File: config.mk
export PLATFORM = asap7
export DESIGN_NAME = trx_trigger_sequencer
export DESIGN_NICKNAME = d
export VERILOG_FILES = /design/src/rtl/trx_trigger_pkg.sv /design/src/rtl/trx_trig_downcnt.sv /design/src/rtl/trx_trigger_sequencer.sv
export SDC_FILE = /design/constraint.sdc
export NUM_CORES = 1
export LEC_CHECK = 0
export CAP_MARGIN = 20
export CORE_ASPECT_RATIO = 0.75
export CORE_MARGIN = 1
export CORE_UTILIZATION = 51
export CORNER = TC
export DETAILED_ROUTE_END_ITERATION = 16
export DONT_BUFFER_PORTS = 1
export MAX_ROUTING_LAYER = M5
export PLACE_DENSITY = 0.69
export SKIP_LAST_GASP = 1
export SLEW_MARGIN = 20
export SYNTH_ARGS = -nofsm -noshare
export SYNTH_HDL_FRONTEND = slang
export SYNTH_SLANG_ARGS = --single-unit
File: constraint.sdc
# times in ps, capacitances in fF
create_clock -name i_DesignClk_p -period 2260 [get_ports i_DesignClk_p]
set_input_delay 452 -clock i_DesignClk_p [delete_from_list [all_inputs] [get_ports i_DesignClk_p]]
set_output_delay 452 -clock i_DesignClk_p [all_outputs]
set_load 3 [all_outputs]
File: src/rtl/trx_trigger_pkg.sv
// trx_trigger_pkg: shared state encoding, default widths and register-map field positions
package trx_trigger_pkg;
  localparam int CNT_WIDTH_DEF = 32;
  localparam int BURST_WIDTH_DEF = 16;
  typedef enum logic [5:0] {
    ST_IDLE   = 6'b000001,
    ST_ARMED  = 6'b000010,
    ST_DELAY  = 6'b000100,
    ST_ACTIVE = 6'b001000,
    ST_GAP    = 6'b010000,
    ST_DONE   = 6'b100000
  } state_t;
  // word offsets of the config fields and control bits in the bus-register block
  localparam int REG_DELAY = 0;
  localparam int REG_WIDTH = 1;
  localparam int REG_PERIOD = 2;
  localparam int REG_BURST = 3;
  localparam int REG_CTRL = 4;
  localparam int CTRL_ARM_BIT = 0;
  localparam int CTRL_ABORT_BIT = 1;
endpackage

File: src/rtl/trx_trig_downcnt.sv
// trx_trig_downcnt: loadable down-counter that saturates at zero and flags terminal count
module trx_trig_downcnt #(
  parameter int C_CNT_WIDTH = 32
) (
  input  logic                   clk,
  input  logic                   rst,
  input  logic                   load,
  input  logic                   en,
  input  logic [C_CNT_WIDTH-1:0] value,
  output logic                   tc
);
  logic [C_CNT_WIDTH-1:0] cnt;
  always_ff @(posedge clk or posedge rst)
    if (rst) cnt <= '0;
    else if (load) cnt <= value;
    else if (en && cnt != '0) cnt <= cnt - 1'b1;
  assign tc = cnt == '0;
endmodule

File: src/rtl/trx_trigger_sequencer.sv
// trx_trigger_sequencer: after arming, turns a trigger rising edge into a delayed burst of enable pulses
module trx_trigger_sequencer
  import trx_trigger_pkg::*;
#(
  parameter int C_CNT_WIDTH = CNT_WIDTH_DEF,
  parameter int C_BURST_WIDTH = BURST_WIDTH_DEF
) (
  input  logic                     i_DesignClk_p,
  input  logic                     i_Rst_p,
  input  logic                     i_TrigIn_p,
  input  logic                     i_Arm_p,
  input  logic                     i_Abort_p,
  input  logic [C_CNT_WIDTH-1:0]   i_Delay_p,
  input  logic [C_CNT_WIDTH-1:0]   i_Width_p,
  input  logic [C_CNT_WIDTH-1:0]   i_Period_p,
  input  logic [C_BURST_WIDTH-1:0] i_BurstCount_p,
  output logic                     o_En_p,
  output logic                     o_Armed_p,
  output logic                     o_Busy_p,
  output logic                     o_Done_p,
  output logic                     o_TrigMissed_p,
  output logic [C_BURST_WIDTH-1:0] o_BurstIdx_p
);
  state_t state, nxt;
  logic trig_q, trig_edge, last, tc, ld;
  logic [C_CNT_WIDTH-1:0] delay_q, width_q, gap_q, width_s, ld_val;
  logic [C_BURST_WIDTH-1:0] burst_q;
  assign trig_edge = i_TrigIn_p & ~trig_q;
  assign o_Armed_p = state == ST_ARMED;
  assign o_Busy_p = state inside {ST_DELAY, ST_ACTIVE, ST_GAP};
  assign last = o_BurstIdx_p == burst_q - 1'b1;
  assign width_s = i_Width_p == '0 ? C_CNT_WIDTH'(1) : i_Width_p;
  always_comb begin
    nxt = state;
    if (i_Abort_p && state != ST_IDLE) nxt = ST_IDLE;
    else
      case (state)
        ST_IDLE:   if (i_Arm_p) nxt = ST_ARMED;
        ST_ARMED:  if (trig_edge) nxt = delay_q != '0 ? ST_DELAY : ST_ACTIVE;
        ST_DELAY:  if (tc) nxt = ST_ACTIVE;
        ST_ACTIVE: if (tc) nxt = last ? ST_DONE : ST_GAP;
        ST_GAP:    if (tc) nxt = ST_ACTIVE;
        default:   nxt = ST_IDLE;
      endcase
  end
  // the single counter is reloaded with (phase length - 1) on every state entry
  assign ld = nxt != state;
  assign ld_val = nxt == ST_DELAY ? delay_q - 1'b1 : nxt == ST_ACTIVE ? width_q - 1'b1 : gap_q - 1'b1;
  trx_trig_downcnt #(.C_CNT_WIDTH(C_CNT_WIDTH)) u_cnt (
    .clk(i_DesignClk_p),
    .rst(i_Rst_p),
    .load(ld),
    .en(o_Busy_p),
    .value(ld_val),
    .tc(tc)
  );
  always_ff @(posedge i_DesignClk_p or posedge i_Rst_p)
    if (i_Rst_p) begin
      state <= ST_IDLE;
      trig_q <= 1'b0;
      o_En_p <= 1'b0;
      o_Done_p <= 1'b0;
      o_TrigMissed_p <= 1'b0;
      o_BurstIdx_p <= '0;
      delay_q <= '0;
      width_q <= '0;
      gap_q <= '0;
      burst_q <= '0;
    end else begin
      state <= nxt;
      trig_q <= i_TrigIn_p;
      o_En_p <= nxt == ST_ACTIVE;
      o_Done_p <= state == ST_DONE && !i_Abort_p;
      if (state == ST_IDLE && i_Arm_p) begin
        delay_q <= i_Delay_p;
        width_q <= width_s;
        // gap = max(period, width+1) - width, written so width+1 can never overflow
        gap_q <= i_Period_p > width_s ? i_Period_p - width_s : C_CNT_WIDTH'(1);
        burst_q <= i_BurstCount_p == '0 ? C_BURST_WIDTH'(1) : i_BurstCount_p;
        o_TrigMissed_p <= 1'b0;
        o_BurstIdx_p <= '0;
      end
      if (o_Busy_p && trig_edge && !i_Abort_p) o_TrigMissed_p <= 1'b1;
      if (state == ST_GAP && nxt == ST_ACTIVE) o_BurstIdx_p <= o_BurstIdx_p + 1'b1;
    end
endmodule

==> impl_metrics.env, run 1 <==
export IMPL_core_area_sq_um=356
export IMPL_syn2layout_area_growth_pct=8.07
export IMPL_ios=138
export IMPL_grtUsageTotal_pct=14.9
export IMPL_tightest_slew_ps=223
export IMPL_antenna_left=0
export IMPL_num_nets_final=1623
export IMPL_overflow=0
export IMPL_m3_length_mm=1.87
export IMPL_die_h_microns=18.5
export IMPL_hpwl_mm=3.28
export IMPL_first_global_vias=11800
export IMPL_diodes=0
export IMPL_yosysUniqueCellTypes=47
export IMPL_max_slew_margin_rel_pct=30.2
export IMPL_cts_tree="done"
export IMPL_cts_buffers=17
export IMPL_fin_crit_ps=1212
export IMPL_slew_viol_final=0
export IMPL_async_flop_share_pct=100
export IMPL_hold_path_class="flop to flop"
export IMPL_synthCells=1373
export IMPL_clock_fmax_ghz=0.825
export IMPL_final_cells=1638
export IMPL_hold_viol=0
export IMPL_total_power_mw=0.649
export IMPL_seq_area_frac_synth_pct=34.5
export IMPL_drt_iter0_markers=473
export IMPL_die_area_sq_um=446
export IMPL_syn_area_sq_um=186
export IMPL_postCtsSetupBuffers=0
export IMPL_synth_warnings=1
export IMPL_yosysTopAreaCell="DFFASRHQNx1"
export IMPL_final_core_util_pct=56.4
export IMPL_wl_m4_microns=537
export IMPL_clock_path_buffers=2
export IMPL_setup_worst_path_start_class="primary input"
export IMPL_syn_avg_cell_area_sq_um=0.135
export IMPL_cts_root_buf="BUFx8"
export IMPL_worst_ep_arrival_time_ps=1264
export IMPL_p_leak_nw=139
export IMPL_synth_flop_cell="DFFASRHQNx1"
export IMPL_grt_pass1_wl_mm=6.49
export IMPL_finalSetupTns_ps=0
export IMPL_drc=0
export IMPL_period_share_pct=53.6
export IMPL_ys_ff_latch=169
export IMPL_maxCapViolCount=0
export IMPL_die_w_microns=24.0
export IMPL_skew_ps=7.99
export IMPL_via_count=13500
export IMPL_rows=60
export IMPL_start_util_pct=52.2
export IMPL_route_final_wire_length_mm=4.28
export IMPL_dr_pass1_iters=4
export IMPL_ctsResizeCount=0
export IMPL_cp_max_fo=61
export IMPL_reg2regPathDepth=17
export IMPL_synth_top_area_share_pct=34.5
export IMPL_synth_area_leaders="DFFASRHQNx1, XNOR2x2, NAND2x1"
export IMPL_crit_required_ps=2312
export IMPL_clkSinkCount=169
export IMPL_power_density_mw_per_mm2=3230
export IMPL_path_class="primary input to flop"
export IMPL_cp_end_kind="flop"
export IMPL_dp_cells=1604
export IMPL_drive_above_1_share_pct=31.4
export IMPL_placed_area_sq_um=193
export IMPL_status="finished clean"
export IMPL_wl_m2_mm=1.70
export IMPL_hold_path_depth=1
export IMPL_grt_max_degree=123
export IMPL_worst_ir_drop_vdd_mv=1.59
export IMPL_path_clk_slew_ps=14
export IMPL_gp_congestion=0.699
export IMPL_fin_area_sq_um=201
export IMPL_io_buffers=0
export IMPL_grt_setup_unrepaired="false"
export IMPL_h_tree_depth=4
export IMPL_ctsHoldBuffers=0
export IMPL_avgRoutedWirePerCell_microns=2.61
export IMPL_viasPerCell=8.23
export IMPL_final_setup_viol_count=0
export IMPL_clk_latency_ps=80
[power by group]
group          total (mW)  switching, mW  leakage [nW]  internal, mW
combinational       0.361          0.184          98.7         0.177
clock              0.0997         0.0409          10.7        0.0588
sequential          0.188         0.0444          29.4         0.144
[final timing paths]
path	from	endpoint	slack (ps)
worst max-delay path	i_TrigIn_p	u_cnt.cnt[28]	1048
worst min-delay path	gap_q[17]	gap_q[17]	59
worst max register to register	state[4]	u_cnt.cnt[28]	1264
worst min register to register	gap_q[17]	gap_q[17]	59
max in group asynchronous	i_Rst_p	width_q[6]	1689
min in group asynchronous	i_Rst_p	o_BurstIdx_p[10]	375
[flip-flops by register name (all words and copies together), names as in the netlist]
signal          cells
burst_q            16
delay_q            32
gap_q              32
o_BurstIdx_p       16
o_Done_p            1
o_TrigMissed_p      1
state               6
trig_q              1
u_cnt.cnt          32
width_q            32
[cells in the mapped netlist (all sizes together), types with 3 or more instances]
| library cell | n |
|---|---|
| OAI21 | 19 |
| AO221 | 14 |
| XOR2 | 16 |
| NAND2 | 148 |
| AND2 | 65 |
| OR3 | 41 |
| AOI22 | 8 |
| MAJ | 22 |
| NAND3 | 7 |
| AO22 | 6 |
| AO21 | 72 |
| BUF | 65 |
| AO31 | 10 |
| AND3 | 45 |
| OA211 | 47 |
| AND4 | 40 |
| NOR3 | 11 |
| OA31 | 6 |
| OR5 | 16 |
| OAI22 | 30 |
| OR4 | 23 |
| XNOR2 | 87 |
| INV | 130 |
| AO222 | 3 |
| AND5 | 20 |
| OR2 | 58 |
| AOI211 | 5 |
| AO32 | 7 |
| OA21 | 111 |
| DFFASRHQN | 169 |
| AOI21 | 15 |
| NOR2 | 51 |
[layer usage]
metal	up-vias	part of all wire, %	track usage (%)
M5	0	4.2	3.22
M2	7527	40	29.5
M6	0	0	-
M3	926	44	20.1
M4	114	13	3.83
M7	-	0	-
M1	4912	-	-
[area by class of cell]
type	instances	area, sq um
Clock buffer	22	6.08
Clock inverter	10	1.22
Fill cell	1831	155
Inverter	130	5.76
Multi-Input combinational cell	1008	111
Sequential cell	169	64.1
Tap cell	120	3.50
Tie cell	169	7.39
Timing Repair Buffer	10	1.75
[critical path, stage by stage]
cell and delay (ps):
AND2x2 24, AND5x1 43, AND4x1 46, NAND2x1 15, AO31x2 24, BUFx3 52, INVx2 88, XNOR2x1 19
OA211x2 94, BUFx3 103, OR3x1 61, AO222x2 52, OR3x1 47, OR5x1 53, XOR2x2 35, AO21x1 18
[layout by cell type, fill, tap and decap left out, types with 8 or more instances in the layout]
cell / count
AND2x2: 65
AND3x1: 45
AND4x1: 40
AND5x1: 19
AO21x1: 72
AO221x1: 14
AO31x2: 10
AOI21x1: 15
AOI22x1: 8
BUFx16f: 16
DFFASRHQNx1: 169
INVx1: 127
MAJx2: 22
NAND2x1: 147
NOR2x1: 51
NOR3x1: 11
OA211x2: 47
OA21x2: 111
OAI21x1: 19
OAI22x1: 30
OR2x2: 58
OR3x1: 40
OR4x1: 23
OR5x1: 16
TIEHIx1: 169
XNOR2x2: 86
XOR2x2: 16
[kinds of logic after synthesis]
family | share of synthesized area [%]
xor gates and xnor gates | 8.89
DFF | 34.5
buffers and inverters | 5.73
AOI/OAI and AO/OA | 22.6
other | 0.0235
and+or+nand+nor | 26.6
adders and majority gates | 1.66
[through the flow]
stage	hold slack [ps]	worst slack (ps)
after global placement	58.9	988
after floorplan	57.3	1166
final	58.8	1048
after global routing	60.2	1023
after detailed placement	59.4	975
after CTS	59.0	1050
(Power assumes the default switching activity.)
==> run 2, diff against run 1 <==
Settings changed: ABC_AREA from default to 1.
Clock period 2260 ps to 1156 ps, I/O delays scaled along.
==> run 2 against run 1 <==
Compared with the run above:
- count of clock-buffer cells in the layout is 4 lower
- sequential power grew 86%
- area after synthesis is 1.6% higher
- critical path type unchanged
- clock skew is 0.23 ps higher
- sequential share of layout area shrank 0.51 points
- worst hold slack worse by 0.76 ps
- flip-flop and latch count unchanged
- first-iteration DRC count shrank 29%
- non-clock buffer count is 3 lower
- via count shrank 1.2%
==> impl_metrics.env, run 2 <==
export IMPL_crit_top_cell="AO21x1"
export IMPL_cp_max_fo=16
export IMPL_h_tree_depth=4
export IMPL_yosysUniqueCellTypes=45
export IMPL_hold_viol=0
export IMPL_status="finished clean"
export IMPL_synthSimpleGateAreaFrac_pct=28.6
export IMPL_ctsHoldBuffers=0
export IMPL_seq_area_frac_synth_pct=33.9
export IMPL_ctsResizeCount=0
export IMPL_worst_path_max_delay_cell="INVx1"
export IMPL_max_slew_margin_rel_pct=28.0
export IMPL_dr_pass1_iters=4
export IMPL_synth_most_common_cell="NOR2x1"
export IMPL_final_setup_viol_count=0
export IMPL_io_buffers=0
export IMPL_r2r_start="state[4]"
export IMPL_final_cell_mix="NOR2x1, AO21x1, DFFASRHQNx1, TIEHIx1, INVx1"
export IMPL_ys_top_cells_by_count="NOR2x1, AO21x1, DFFASRHQNx1, INVx1, NAND2x1"
export IMPL_cts_root_buf="BUFx8"
export IMPL_worst_ep_arrival_time_ps=868
export IMPL_path_class="primary input to flop"
export IMPL_drc=0
export IMPL_synth_top_area_share_pct=33.9
export IMPL_hpwl_mm=3.38
export IMPL_hold_path_class="flop to flop"
export IMPL_async_flop_share_pct=100
export IMPL_core_area_sq_um=366
export IMPL_synthCells=1446
export IMPL_syn2layout_area_growth_pct=8.06
export IMPL_crit_buf_inv=3
export IMPL_final_cells=1722
export IMPL_synth_fa_ha_area_share_pct=0.108
export IMPL_ios=138
export IMPL_worst_ir_drop_vdd_mv=2.00
export IMPL_clk_latency_ps=83
export IMPL_drt_iter0_markers=338
export IMPL_cp_top_family="compound AO/OA/AOI/OAI gates"
export IMPL_synth_xor_area_share_pct=8.46
export IMPL_layout_commonest_cell="NOR2x1"
export IMPL_maxCapViolCount=0
export IMPL_dp_cells=1689
export IMPL_crit_chain="OR4x1 > OR5x1 > NOR2x1 > AO21x1 > NAND2x1 > INVx1 > FAx1 > INVx1 > OAI21x1 > AO21x1 > AO21x1 > AO21x1 > AO21x1 > AO21x1 > AO21x1 > AO21x1 > NAND3x1 > AOI21x1 > INVx1 > OAI22x1"
export IMPL_die_h_microns=18.7
export IMPL_cp_end_kind="flop"
export IMPL_syn_avg_cell_area_sq_um=0.131
export IMPL_placed_area_sq_um=196
export IMPL_total_power_mw=1.24
export IMPL_period_share_pct=69.6
export IMPL_num_nets_final=1705
export IMPL_grt_pass1_wl_mm=6.52
export IMPL_start_util_pct=51.7
export IMPL_synth_compound_area_share_pct=22.9
export IMPL_die_w_microns=24.2
export IMPL_fin_crit_ps=805
export IMPL_p_leak_nw=138
export IMPL_antenna_left=0
export IMPL_synth_area_leaders="DFFASRHQNx1, NOR2x1, AO21x1"
export IMPL_finalSetupTns_ps=0
export IMPL_overflow=0
export IMPL_synth_comb_area_leader="simple AND/OR/NAND/NOR gates"
export IMPL_synth_flop_cell="DFFASRHQNx1"
export IMPL_slew_viol_final=0
export IMPL_clock_path_buffers=2
export IMPL_grt_setup_unrepaired="false"
export IMPL_syn_area_sq_um=189
export IMPL_synth_warnings=1
export IMPL_rows=61
export IMPL_setup_worst_path_start_class="primary input"
export IMPL_cts_buffers=17
export IMPL_viasPerCell=7.73
export IMPL_gp_congestion=0.646
export IMPL_worstHoldStart="gap_q[23]"
export IMPL_slowest_delay_ps=111
export IMPL_clkSinkCount=169
export IMPL_route_final_wire_length_mm=4.32
export IMPL_grtUsageTotal_pct=15.1
export IMPL_die_area_sq_um=452
export IMPL_skew_ps=8.21
export IMPL_diodes=0
export IMPL_first_global_vias=11500
export IMPL_cts_tree="done"
export IMPL_via_count=13300
export IMPL_drive_above_1_share_pct=19.2
export IMPL_tightest_slew_ps=231
export IMPL_grt_max_degree=113
export IMPL_yosysTopAreaCell="DFFASRHQNx1"
export IMPL_ys_ff_latch=169
export IMPL_power_density_mw_per_mm2=6090
export IMPL_fin_area_sq_um=204
export IMPL_cp_startpoint="i_Width_p[26]"
export IMPL_postCtsSetupBuffers=0
export IMPL_crit_required_ps=1219
export IMPL_avgRoutedWirePerCell_microns=2.51
export IMPL_path_clk_slew_ps=15
export IMPL_holdWs_ps=58.0
export IMPL_clock_fmax_ghz=1.24
==> run 2: logic make-up after synthesis <==
logic type,count (synthesis)
AO/OA/AOI/OAI,409
XOR/XNOR,99
adder cells (fa/ha/maj),1
buffers and inverters,201
flip-flops,169
other,1
AND/OR/NAND/NOR,566
==> run 2: worst paths after layout <==
check                           cells past startpoint               to  slack, ps
worst max-delay path                               20         gap_q[6]        351
worst min-delay path                                1        gap_q[23]         58
worst max register to register                     21    u_cnt.cnt[25]        359
worst min register to register                      1        gap_q[23]         58
max in group asynchronous                           2         state[2]        821
min in group asynchronous                           1  o_BurstIdx_p[5]        143
==> run 2: layout make-up <==
cell class              instances  area, sq um
multi-input cells            1075          114
clock buffers                  18         5.51
fillers                      1929          161
flip-flops and latches        169         64.1
repair buffers                  7         1.14
tie cells                     169         7.39
inverters                     148         6.68
well taps                     122         3.56
clock inverters                14         2.22
==> run 2: where the power goes <==
part / internal (mW) / switching [mW] / leakage (nW)
Clock: 0.110 / 0.0871 / 10.8
Combinational: 0.302 / 0.396 / 99.9
Sequential: 0.263 / 0.0859 / 27.7
Total: 0.674 / 0.569 / 138
==> run 2: metrics by stage <==
step                setup slack (ps)  util, %
floorplan                        282        -
global placement                 286     53.6
detailed placement               277     53.6
CTS                              356     55.7
global route                     324     55.9
finish                           351     55.9
==> run 2: layer usage <==
metal / GRT usage, % / vias to the layer above / part of all wire, % / wire, microns
M5: 2.61 / 0 / 3.5 / 151
M6: - / 0 / 0 / 0
M3: 19.7 / 911 / 42 / 1800
M4: 3.63 / 133 / 12 / 501
M2: 31.5 / 7372 / 43 / 1860
M7: - / - / 0 / 0
M1: - / 4902 / - / -
==> run 3, diff against run 2 <==
Settings changed: ABC_AREA 1 to 0.
Clock period 1156 ps to 800 ps, I/O delays scaled along.
==> run 3 against run 2 <==
Compared with the run above:
- total power is 50% higher
- critical path type is now flop to flop
- largest cell class unchanged
- sequential power is 52% higher
- routed wire length is 0.79% lower
- die area is 1.5% lower
- highest routed layer unchanged
- worst hold slack better by 0.077 ps
- register-to-register slack worse by 290 ps
- worst setup slack worse by 280 ps
- final cell count is 4.1% lower
- critical endpoint is now u_cnt.cnt[29]
- clock skew is 3.2 ps higher
- clock power is 45% higher
==> impl_metrics.env, run 3 (synthesis gave the netlist of run 1 again) <==
export IMPL_reg2regPathDepth=15
export IMPL_fin_ws_ps=67.6
export IMPL_hold_path_depth=1
export IMPL_hold_path_class="flop to flop"
export IMPL_grtUsageTotal_pct=14.9
export IMPL_cp_startpoint="state[3]"
export IMPL_final_core_util_pct=57.5
export IMPL_total_power_mw=1.87
export IMPL_postCtsSetupBuffers=0
export IMPL_ctsResizeCount=0
export IMPL_slowest_delay_ps=79
export IMPL_ios=138
export IMPL_combPwrFrac_pct=56.4
export IMPL_dr_pass1_iters=4
export IMPL_status="finished clean"
export IMPL_cts_root_buf="BUFx8"
export IMPL_max_slew_margin_rel_pct=44.6
export IMPL_die_w_microns=24.0
export IMPL_crit_buf_inv=3
export IMPL_final_cell_mix="DFFASRHQNx1, TIEHIx1, NAND2x1"
export IMPL_maxCapViolCount=0
export IMPL_placed_area_sq_um=194
export IMPL_p_int_mw=1.08
export IMPL_n_fill_cell=1838
export IMPL_die_h_microns=18.5
export IMPL_path_clk_slew_ps=16
export IMPL_tightest_slew_ps=177
export IMPL_worstHoldStart="gap_q[7]"
export IMPL_p_switching_mw=0.786
export IMPL_io_buffers=0
export IMPL_period_share_pct=91.5
export IMPL_first_global_vias=11700
export IMPL_antenna_left=0
export IMPL_cp_end_kind="flop"
export IMPL_dp_cells=1615
export IMPL_worst_ir_drop_vdd_mv=4.24
export IMPL_ctsHoldBuffers=0
export IMPL_fin_crit_ps=732
export IMPL_final_cells=1652
export IMPL_place_ws_ps=12.0
export IMPL_p_leak_nw=143
export IMPL_worst_path_max_delay_cell="DFFASRHQNx1"
export IMPL_hold_end="gap_q[7]"
export IMPL_fin_area_sq_um=205
export IMPL_num_nets_final=1637
export IMPL_core_area_sq_um=356
export IMPL_syn2layout_area_growth_pct=10.0
export IMPL_gp_congestion=0.669
export IMPL_die_area_sq_um=446
export IMPL_route_final_wire_length_mm=4.28
export IMPL_final_setup_viol_count=0
export IMPL_overflow=0
export IMPL_grt_pass1_wl_mm=6.47
export IMPL_hpwl_mm=3.27
export IMPL_h_tree_depth=4
export IMPL_power_density_mw_per_mm2=9130
export IMPL_clk_latency_ps=85
export IMPL_slew_viol_final=0
export IMPL_drt_iter0_markers=475
export IMPL_clkSinkCount=169
export IMPL_start_util_pct=52.2
export IMPL_via_count=13600
export IMPL_r2r_slack_ps=68
export IMPL_rows=60
export IMPL_worst_ep_arrival_time_ps=791
export IMPL_cp_top_family="simple AND/OR/NAND/NOR gates"
export IMPL_drc=0
export IMPL_crit_chain="INVx1 > AND3x1 > OAI21x1 > INVx2 > OA21x2 > AOI221x1 > OA211x2 > OA211x2 > BUFx10 > OR4x1 > AO22x2 > OR4x1 > NOR2x1 > AND5x1 > OR3x1"
export IMPL_cp_max_fo=42
export IMPL_grt_max_degree=170
export IMPL_grt_setup_unrepaired="false"
export IMPL_r2r_end="u_cnt.cnt[29]"
export IMPL_path_class="flop to flop"
export IMPL_skew_ps=11.4
export IMPL_p_sw_share_pct=42.1
export IMPL_clock_fmax_ghz=1.37
export IMPL_avgRoutedWirePerCell_microns=2.59
export IMPL_clock_power_share_pct=15.3
export IMPL_setup_worst_path_start_class="flop"
export IMPL_viasPerCell=8.21
export IMPL_cts_buffers=17
export IMPL_cts_tree="done"
export IMPL_finalSetupTns_ps=0
export IMPL_holdWs_ps=58.1
export IMPL_pwr_share_seq_pct=28.3
export IMPL_hold_viol=0
export IMPL_r2r_start="state[3]"
export IMPL_diodes=0
export IMPL_drive_above_1_share_pct=32.0
export IMPL_crit_required_ps=859
export IMPL_clock_path_buffers=2
[run 3: worst max path at each step]
stage / slack, ps / cells past startpoint / endpoint
finish: 68 / 15 / u_cnt.cnt[29]
global route: 53 / 15 / u_cnt.cnt[29]
CTS: 88 / 15 / u_cnt.cnt[29]
detailed placement: 12 / 19 / gap_q[29]
global placement: 22 / 19 / gap_q[30]
floorplan: 18 / 20 / gap_q[10]
[run 3: power by group through the flow]
stage / logic (mW) / registers [mW] / clock network (mW)
after floorplan: 0.943 / 0.503 / 0
after global placement: 1.02 / 0.531 / 0
after detailed placement: 1.03 / 0.531 / 0
after CTS: 1.03 / 0.527 / 0.288
after global routing: 1.10 / 0.535 / 0.296
final: 1.05 / 0.529 / 0.286
[run 3: cell type report]
type	count	area (sq um)	area share, %
Clock buffer	18	5.38	2.63
Multi-Input combinational cell	1008	111	54.3
Clock inverter	14	3.15	1.54
Inverter	130	5.76	2.81
Tap cell	120	3.50	1.71
Tie cell	169	7.39	3.61
Timing Repair Buffer	24	4.20	2.05
Sequential cell	169	64.1	31.3
[run 3: layer usage]
metal  GRT usage, %  vias to the layer above  wire [microns]
M2             29.8                     7547            1720
M5             3.34                        0             176
M3             20.0                      953            1860
M6                -                        0               0
M1                -                     4942               -
M4             3.27                      119             522
M7                -                        -               0
